[config.mk]
export PLATFORM = ihp-sg13g2
export DESIGN_NAME = video_timing
export DESIGN_NICKNAME = d
export VERILOG_FILES = /design/src/rtl/video_timing.sv
export SDC_FILE = /design/constraint.sdc
export NUM_CORES = 1
export LEC_CHECK = 0
export BUFFER_PORTS_ARGS = -buffer_cell sg13g2_buf_2
export CORE_ASPECT_RATIO = 1.5
export CORE_MARGIN = 22
export CORE_UTILIZATION = 35
export CTS_CLUSTER_DIAMETER = 60
export DETAILED_ROUTE_END_ITERATION = 10
export PLACE_DENSITY_LB_ADDON = 0.15
export REMOVE_ABC_BUFFERS = 1
export SYNTH_ARGS = -nofsm -noshare
export SYNTH_HDL_FRONTEND = slang
export SYNTH_SLANG_ARGS = --single-unit
export TNS_END_PERCENT = 10
[constraint.sdc]
create_clock -name clk -period 4.1 [get_ports clk]
set_clock_uncertainty 0.2 [all_clocks]
set_input_delay 0 -clock clk [delete_from_list [all_inputs] [get_ports clk]]
set_output_delay 0 -clock clk [all_outputs]
set_load 0.01 [all_outputs]
[src/rtl/video_timing.sv]
// Free-running raster timing generator that pulls pixels from a valid/ready source and drives a
// registered {R,G,B,DE,HSYNC,VSYNC} bus. Define VIDEO_TIMING_COLORBAR_EN for a colour-bar underflow fill.
module video_timing #(
  parameter int unsigned H_ACTIVE = 1280,
  parameter int unsigned H_FP     = 110,
  parameter int unsigned H_SYNC   = 40,
  parameter int unsigned H_BP     = 220,  // >= 64 leaves room for the encoder's data island
  parameter int unsigned V_ACTIVE = 720,
  parameter int unsigned V_FP     = 5,
  parameter int unsigned V_SYNC   = 5,
  parameter int unsigned V_BP     = 20
) (
  input  logic        clk,
  input  logic        resetq,
  input  logic [23:0] pix_rgb,
  input  logic        pix_valid,
  output logic        pix_ready,
  output logic [26:0] dd1,
  output logic        sof,
  output logic        underflow
);

  localparam int unsigned H_TOTAL  = H_ACTIVE + H_FP + H_SYNC + H_BP;
  localparam int unsigned V_TOTAL  = V_ACTIVE + V_FP + V_SYNC + V_BP;
  localparam int unsigned HW       = $clog2(H_TOTAL);
  localparam int unsigned VW       = $clog2(V_TOTAL);
  localparam int unsigned HS_START = H_ACTIVE + H_FP;
  localparam int unsigned HS_END   = HS_START + H_SYNC;
  localparam int unsigned VS_START = V_ACTIVE + V_FP;
  localparam int unsigned VS_END   = VS_START + V_SYNC;

  logic [HW-1:0] hc;
  logic [VW-1:0] vc;
  logic          h_last;
  logic          v_last;
  logic          de;
  logic          hs;
  logic          vs;
  logic          frame_start;
  logic [23:0]   fill_rgb;
  logic [23:0]   rgb_next;

  // Raster decode of the current source position
  always_comb begin
    h_last      = (hc == HW'(H_TOTAL - 1));
    v_last      = (vc == VW'(V_TOTAL - 1));
    de          = (hc < HW'(H_ACTIVE)) && (vc < VW'(V_ACTIVE));
    hs          = (hc >= HW'(HS_START)) && (hc < HW'(HS_END));
    vs          = (vc >= VW'(VS_START)) && (vc < VW'(VS_END));
    frame_start = (hc == '0) && (vc == '0);
  end

  assign pix_ready = de;

  // Pixel source select: upstream pixel, underflow fill, or black in blanking
  always_comb begin
    rgb_next = 24'h000000;
    if (de) begin
      rgb_next = pix_valid ? pix_rgb : fill_rgb;
    end
  end

  // Horizontal / vertical counters; vc advances on the hc wrap
  always_ff @(posedge clk or negedge resetq) begin
    if (!resetq) begin
      hc <= '0;
      vc <= '0;
    end else if (h_last) begin
      hc <= '0;
      vc <= v_last ? '0 : vc + VW'(1);
    end else begin
      hc <= hc + HW'(1);
    end
  end

  // Registered video bus, frame marker and sticky underflow (set beats the sof clear)
  always_ff @(posedge clk or negedge resetq) begin
    if (!resetq) begin
      dd1       <= '0;
      sof       <= 1'b0;
      underflow <= 1'b0;
    end else begin
      dd1 <= {rgb_next, de, hs, vs};
      sof <= frame_start;
      if (de && !pix_valid) begin
        underflow <= 1'b1;
      end else if (frame_start) begin
        underflow <= 1'b0;
      end
    end
  end

`ifdef VIDEO_TIMING_COLORBAR_EN
  localparam int unsigned BAR_W = H_ACTIVE / 8;
  localparam int unsigned PW    = (BAR_W > 1) ? $clog2(BAR_W) : 1;

  logic [PW-1:0] bar_pos;
  logic [3:0]    bar_idx;  // 8 marks the leftover pixels past the last bar

  // Bar stepping across the active part of the line, restarted for every hc=0
  always_ff @(posedge clk or negedge resetq) begin
    if (!resetq) begin
      bar_pos <= '0;
      bar_idx <= '0;
    end else if (h_last) begin
      bar_pos <= '0;
      bar_idx <= '0;
    end else if ((hc < HW'(H_ACTIVE)) && (bar_idx < 4'd8)) begin
      if (bar_pos == PW'(BAR_W - 1)) begin
        bar_pos <= '0;
        bar_idx <= bar_idx + 4'd1;
      end else begin
        bar_pos <= bar_pos + PW'(1);
      end
    end
  end

  always_comb begin
    fill_rgb = 24'h000000;
    if (BAR_W != 0) begin
      case (bar_idx)
        4'd0:    fill_rgb = 24'hFFFFFF;
        4'd1:    fill_rgb = 24'hFFFF00;
        4'd2:    fill_rgb = 24'h00FFFF;
        4'd3:    fill_rgb = 24'h00FF00;
        4'd4:    fill_rgb = 24'hFF00FF;
        4'd5:    fill_rgb = 24'hFF0000;
        4'd6:    fill_rgb = 24'h0000FF;
        default: fill_rgb = 24'h000000;
      endcase
    end
  end
`else
  always_comb begin
    fill_rgb = 24'h000000;
  end
`endif

endmodule

==> results of run 1 <==
==> worst min-delay path, cell delays in order <==
cell and delay, ps:
dlygate4sd3_1 360, buf_2 80, and2_1 60
==> state kept, by name, indices dropped and copies added, names as in the netlist <==
register   flops
dd1           27
hc            11
vc            10
sof            1
underflow      1
==> area by class of cell <==
class	count	share of cell area (%)
sequential	50	49.8
timing repair buffer	97	21.7
clock buffer	9	2.66
inverter	10	1.11
clock inverter	6	0.664
multi-input combinational	118	24.1
==> synth_stat cells (2+ instances only) <==
library cell / number / share of area [%]
inv_1: 10 / 1.5
xnor2_1: 9 / 3.5
buf_1: 3 / 0.59
nand2_1: 10 / 2.0
dfrbpq_1: 50 / 66
mux2_1: 3 / 1.5
nand3_1: 5 / 1.2
nor4_1: 7 / 2.0
and2_1: 28 / 6.8
and4_1: 2 / 0.78
o21ai_1: 8 / 2.0
a21oi_1: 3 / 0.73
xor2_1: 5 / 2.0
nand2b_1: 4 / 0.98
nor3_1: 5 / 1.2
nand4_1: 6 / 1.8
nor2_1: 17 / 3.3
==> worst max path at each step <==
stage | depth (start not counted) | endpoint | slack [ps]
2_1_floorplan | 5 | vc[9] | 2430
3_3_place_gp | 6 | vc[9] | 2280
3_5_place_dp | 6 | vc[9] | 2260
4_1_cts | 6 | vc[9] | 2240
5_1_grt | 6 | vc[9] | 2120
6_report | 6 | vc[9] | 2230
==> routing by layer <==
metal | wire length, um | share of wire (%) | up-vias
Metal1 | - | - | 861
Metal2 | 4210 | 58 | 717
Metal3 | 3040 | 42 | 4
Metal4 | 10 | 0.14 | 0
Metal5 | 0 | 0 | -
==> power by group through the flow <==
stage / Combinational (mW) / Clock (mW) / Sequential, mW
6_report: 0.0518 / 0.188 / 0.663
5_1_grt: 0.0563 / 0.215 / 0.662
4_1_cts: 0.0526 / 0.199 / 0.662
3_5_place_dp: 0.0353 / 0 / 0.671
3_3_place_gp: 0.0351 / 0 / 0.671
2_1_floorplan: 0.00568 / 0 / 0.675
==> kinds of logic (layout without fill, tap and decap cells) <==
group	after synthesis	after routing	synth area share (%)
simple gates	88	88	21.6
flops	50	50	65.9
xor+xnor	14	14	5.47
buf+inv	14	122	2.29
compound gates	13	13	3.32
mux	3	3	1.46
==> stage by stage <==
stage,power [mW],setup slack [ps],cells
floorplan,0.680,2430,178
global placement,0.706,2280,246
detailed placement,0.707,2260,246
CTS,0.914,2240,290
global route,0.934,2120,290
finish,0.903,2230,290
==> what timing repair did <==
action                                 4_1_cts  5_1_grt
hold buffers                                29        0
setup endpoints to repair                    0        0
endpoints found under the hold margin       28        0
==> metrics.yaml, run 1 <==
timing:
  finalSetupViolCount: 0
  whs_ps: 92.1
  tightest_slew_ps: 389
  max_slew_margin_pct: 84.5
  post-route-period-util_pct: 45.7
  tns_ps: 0
  final_hold_viol_count: 0
  fmax_mhz: 534
  drv_fanout: 0
  grt_setup_unrepaired: "false"
  fin_crit_ps: 1870
  slew_viol_final: 0
drt:
  wire_per_inst_um: 25.0
  dr.pass1.iters: 3
  via_per_inst: 5.46
  ant_nets: 0
  drc: 0
  postRouteWirelength_um: 7260
  num_vias: 1582
  drtIter0Drc: 58
worst_setup_path:
  cp_num_buf_inv: 1
  ff2ff_path_depth: 6
  cp_slowest_cell: "nor4_2"
  critical-path-top-delay-family: "simple AND/OR/NAND/NOR gates"
  crit_required_ps: 4020
  r2r_end: "vc[9]"
  reg2reg_slack_ps: 2230
  crit_start: "hc[1]"
  cp-end-kind: "flop"
  reg2reg_from: "hc[1]"
  criticalPathCategory: "reg2reg"
  max_stage_delay_ps: 350
  critPathLaunchType: "flop"
  arrival_ps: 1790
  critPathMaxFanout: 8
  path_cells: "or4_1, nor4_2, buf_1, nand3_1, nor3_1, mux2_1"
global_route:
  use_metal3_pct: 6.70
  grt_pass1_wl_um: 11000
  grt_util_all_layers_pct: 4.70
  first_global_vias: 1598
  antenna_found_initial: 0
  grt-ovfl-total: 0
  gr-usage-metal2_pct: 12.9
  grt_max_degree: 9
  grt.busiest_layer: "Metal2"
  use_metal4_pct: 0
synthesis:
  synth_seq_cells: 50
  synthCells: 182
  dominantRegCellSynth: "dfrbpq_1"
  avgSynthCellArea_um2: 20.4
  ys_warn_count: 1
  ys_seq_area_share_pct: 65.9
  synth_area_mm2: 0.00372
  synth.distinct_cells: 24
power:
  p_leak_nw: 377
  p_seq_share_pct: 73.4
  intPower_uw: 779
  clockPowerShare_pct: 20.8
  switchingPower_uw: 124
  combPwrFrac_pct: 5.7
  powerDensity_mw_per_mm2: 184
  swShare_pct: 13.7
  peakVddDrop_v: 0.00103
die:
  initial_core_util_pct: 35.5
  n_tap_cell: 0
  die_x_um: 128
  die_height_um: 170
  num_rows: 33
  pin_count: 57
  die_area_mm2: 0.0218
  coreArea_mm2: 0.0105
outcome:
  status: "finished clean"
placement:
  routabilityCongestion: 0.539
  hpwlAfterDp_um: 5480
  port_buffers: 56
  placed_cell_area_mm2: 0.00428
cts:
  postCtsSetupBuffers: 0
  htreeDepth: 3
  cts_buffer_depth: 2
  cts_resized: 0
  clkLatencyLatePin_ps: 230
  cts_tree: "built"
  clk_pin_slew_ps: 50
  cts_root_buf: "buf_4"
  cts_buffers: 9
  cts.sinks: 50
cells_and_area:
  final_area_mm2: 0.00492
  regArea_mm2: 0.00245
  diodes: 0
  syn_to_final_growth_pct: 32.3
  utilization_pct: 46.9
  layout.cells.most_common: "buf_2"
  multi_input_area_mm2: 0.00118
  final_cell_mix: "56 x buf_2, 50 x dfrbpq_1, 29 x dlygate4sd3_1"
  drive_above_1_share_pct: 22.8
  layout.nets: 313
  fillers: 613
min_path:
  hold_path_depth: 3
  holdCritPathClass: "in2reg"
  holdPathEnd: "dd1[9]"
  min_from: "pix_rgb[6]"
run:
  cap_violations: 0
Power figures use the tool's default switching activity.
==> run 2, diff against run 1 <==
Clock period 4.1 ns to 1.72 ns, I/O delays scaled along.
==> run 2 against run 1 <==
Global-route usage rose by 0.27 points. Clock-buffer cell count did not move. Clock power rose by 140%. Via count rose by 4.2%. Critical path depth did not move. Utilization rose by 0.35 points. First-iteration DRC count rose by 22%. Sequential share of layout area fell by 0.36 points. Sequential power rose by 140%. Wire length rose by 4.9%. Combinational power rose by 140%. Power rose by 140%. Largest power group unchanged.
==> metrics.yaml, run 2 (same netlist as run 1, synthesis figures left out) <==
outcome:
  status: "finished clean"  # unchanged
worst_setup_path:
  critPathLaunchType: "flop"  # unchanged
  cp-end-kind: "flop"  # unchanged
  criticalPathCategory: "reg2reg"  # unchanged
  crit_start: "vc[5]"  # was hc[1]
  critical-path-top-delay-family: "simple AND/OR/NAND/NOR gates"  # unchanged
  cp_slowest_cell: "dlygate4sd3_1"  # was nor4_2
  crit_required_ps: 1630  # was 4020 ps
  max_stage_delay_ps: 370  # was 350 ps
  cp_num_buf_inv: 1  # unchanged
  path_cells: "or2_1, a21oi_1, o21ai_1, nor2_1, and2_1, dlygate4sd3_1"  # was or4_1, nor4_2, buf_1, nand3_1, nor3_1, mux2_1
  arrival_ps: 1490  # was 1790 ps
  critPathMaxFanout: 7  # was 8
  reg2reg_from: "vc[5]"  # was hc[1]
cells_and_area:
  regArea_mm2: 0.00245  # unchanged
  diodes: 0  # unchanged
  final_cell_mix: "56 x buf_2, 50 x dfrbpq_1, 29 x dlygate4sd3_1"  # unchanged
  layout.nets: 318  # was 313
  top_register: "dd1"  # unchanged
  drive_above_1_share_pct: 22.4  # was 22.8%
  multi_input_area_mm2: 0.00118  # unchanged
  fillers: 608  # was 613
  syn_to_final_growth_pct: 33.3  # was 32.3%
  largest_register_ff_count: 27  # unchanged
  final_area_mm2: 0.00496  # was 0.00492 mm^2
  reg_top3: "dd1 (27), hc (11), vc (10)"  # unchanged
  layout.cells.most_common: "buf_2"  # unchanged
global_route:
  grt-ovfl-total: 0  # unchanged
  grt_pass1_wl_um: 11500  # was 11000 um
  grt_util_all_layers_pct: 4.97  # was 4.70%
  grt_max_degree: 9  # unchanged
  antenna_found_initial: 0  # unchanged
  first_global_vias: 1695  # was 1598
timing:
  slew_viol_final: 0  # unchanged
  whs_ps: 87.2  # was 92.1 ps
  fmax_mhz: 635  # was 534 MHz
  finalSetupViolCount: 0  # unchanged
  grt_setup_unrepaired: "false"  # unchanged
  post-route-period-util_pct: 91.6  # was 45.7%
  fin_crit_ps: 1580  # was 1870 ps
  tns_ps: 0  # unchanged
  final_hold_viol_count: 0  # unchanged
  drv_fanout: 0  # unchanged
  tightest_slew_ps: 292  # was 389 ps
  max_slew_margin_pct: 88.3  # was 84.5%
cts:
  clk_pin_slew_ps: 50  # about the same
  cts_buffers: 9  # unchanged
  cts_resized: 0  # unchanged
  cts_root_buf: "buf_4"  # unchanged
  cts_tree: "built"  # unchanged
  cts_buffer_depth: 2  # unchanged
  clkLatencyLatePin_ps: 240  # was 230 ps
  cts.sinks: 50  # unchanged
  htreeDepth: 3  # unchanged
drt:
  num_vias: 1649  # was 1582
  wire_per_inst_um: 25.8  # was 25.0 um
  drc: 0  # unchanged
  via_per_inst: 5.59  # was 5.46
  drtIter0Drc: 71  # was 58
  metal4_length_um: 160  # was 10 um
  dr.pass1.iters: 4  # was 3
  postRouteWirelength_um: 7620  # was 7260 um
  ant_nets: 0  # unchanged
  metal3_length_um: 3140  # was 3040 um
  wl_metal2_um: 4320  # was 4210 um
die:
  die_height_um: 170  # unchanged
  die_x_um: 128  # unchanged
  die_area_mm2: 0.0218  # unchanged
  pin_count: 57  # unchanged
  num_rows: 33  # unchanged
  coreArea_mm2: 0.0105  # unchanged
  initial_core_util_pct: 35.5  # unchanged
  n_tap_cell: 0  # unchanged
placement:
  hpwlAfterDp_um: 5590  # was 5480 um
  placed_cell_area_mm2: 0.00432  # was 0.00428 mm^2
  routabilityCongestion: 0.549  # was 0.539
  port_buffers: 56  # unchanged
min_path:
  holdCritPathClass: "in2reg"  # unchanged
  min_from: "pix_valid"  # was pix_rgb[6]
power:
  p_leak_nw: 378  # was 377 nW
  peakVddDrop_v: 0.00164  # was 0.00103 V
  powerDensity_mw_per_mm2: 436  # was 184 mW/mm^2
run:
  cap_violations: 0  # unchanged
==> run 2: changes by cell type in the layout (fill, tap and decap cells not counted), sizes merged <==
cell,previous run,this run
buf,77,82
==> run 2: layer usage <==
metal	vias up	GRT usage (%)	share of wire (%)
Metal4	0	0	2.1
Metal2	735	13.7	57
Metal1	876	-	-
Metal3	38	7.00	41
Metal5	-	0	0
==> run 2: report_power, final <==
group | switching, mW | internal, mW
combinational | 0.0496 | 0.0765
clock | 0.252 | 0.203
sequential | 0.00410 | 1.58
==> run 2: path summary, 6_finish.rpt <==
check	end	slack (ps)	cells past startpoint
setup / recovery	dd1[6]	140	6
hold / removal	underflow	90	3
setup reg to reg	dd1[6]	140	6
hold reg to reg	underflow	90	2
max in group asynchronous	dd1[10]	630	4
min in group asynchronous	vc[5]	160	2
==> run 2: final cells by class <==
| type | instances | share of cell area [%] |
|---|---|---|
| Clock buffer | 9 | 2.64 |
| Clock inverter | 6 | 0.659 |
| Inverter | 10 | 1.10 |
| Multi-Input combinational cell | 118 | 23.9 |
| Sequential cell | 50 | 49.4 |
| Timing Repair Buffer | 102 | 22.3 |
==> run 2: tightest hold or removal path: stages <==
cell	delay (ps)
dlygate4sd3_1	350
buf_2	80
o21ai_1	60
==> run 2: through the flow <==
step	worst slack (ps)	total power [mW]	cells	util [%]
6_report	144	2.16	295	47.3
5_1_grt	11.9	2.23	295	47.3
4_1_cts	138	2.18	295	47.3
3_5_place_dp	202	1.69	251	41.2
3_3_place_gp	226	1.69	251	41.2
2_1_floorplan	53.7	1.62	178	-
==> run 2: what timing repair did <==
action,CTS,global route
hold buffers,29,0
hold endpoints to repair,30,0
setup buffers,0,0
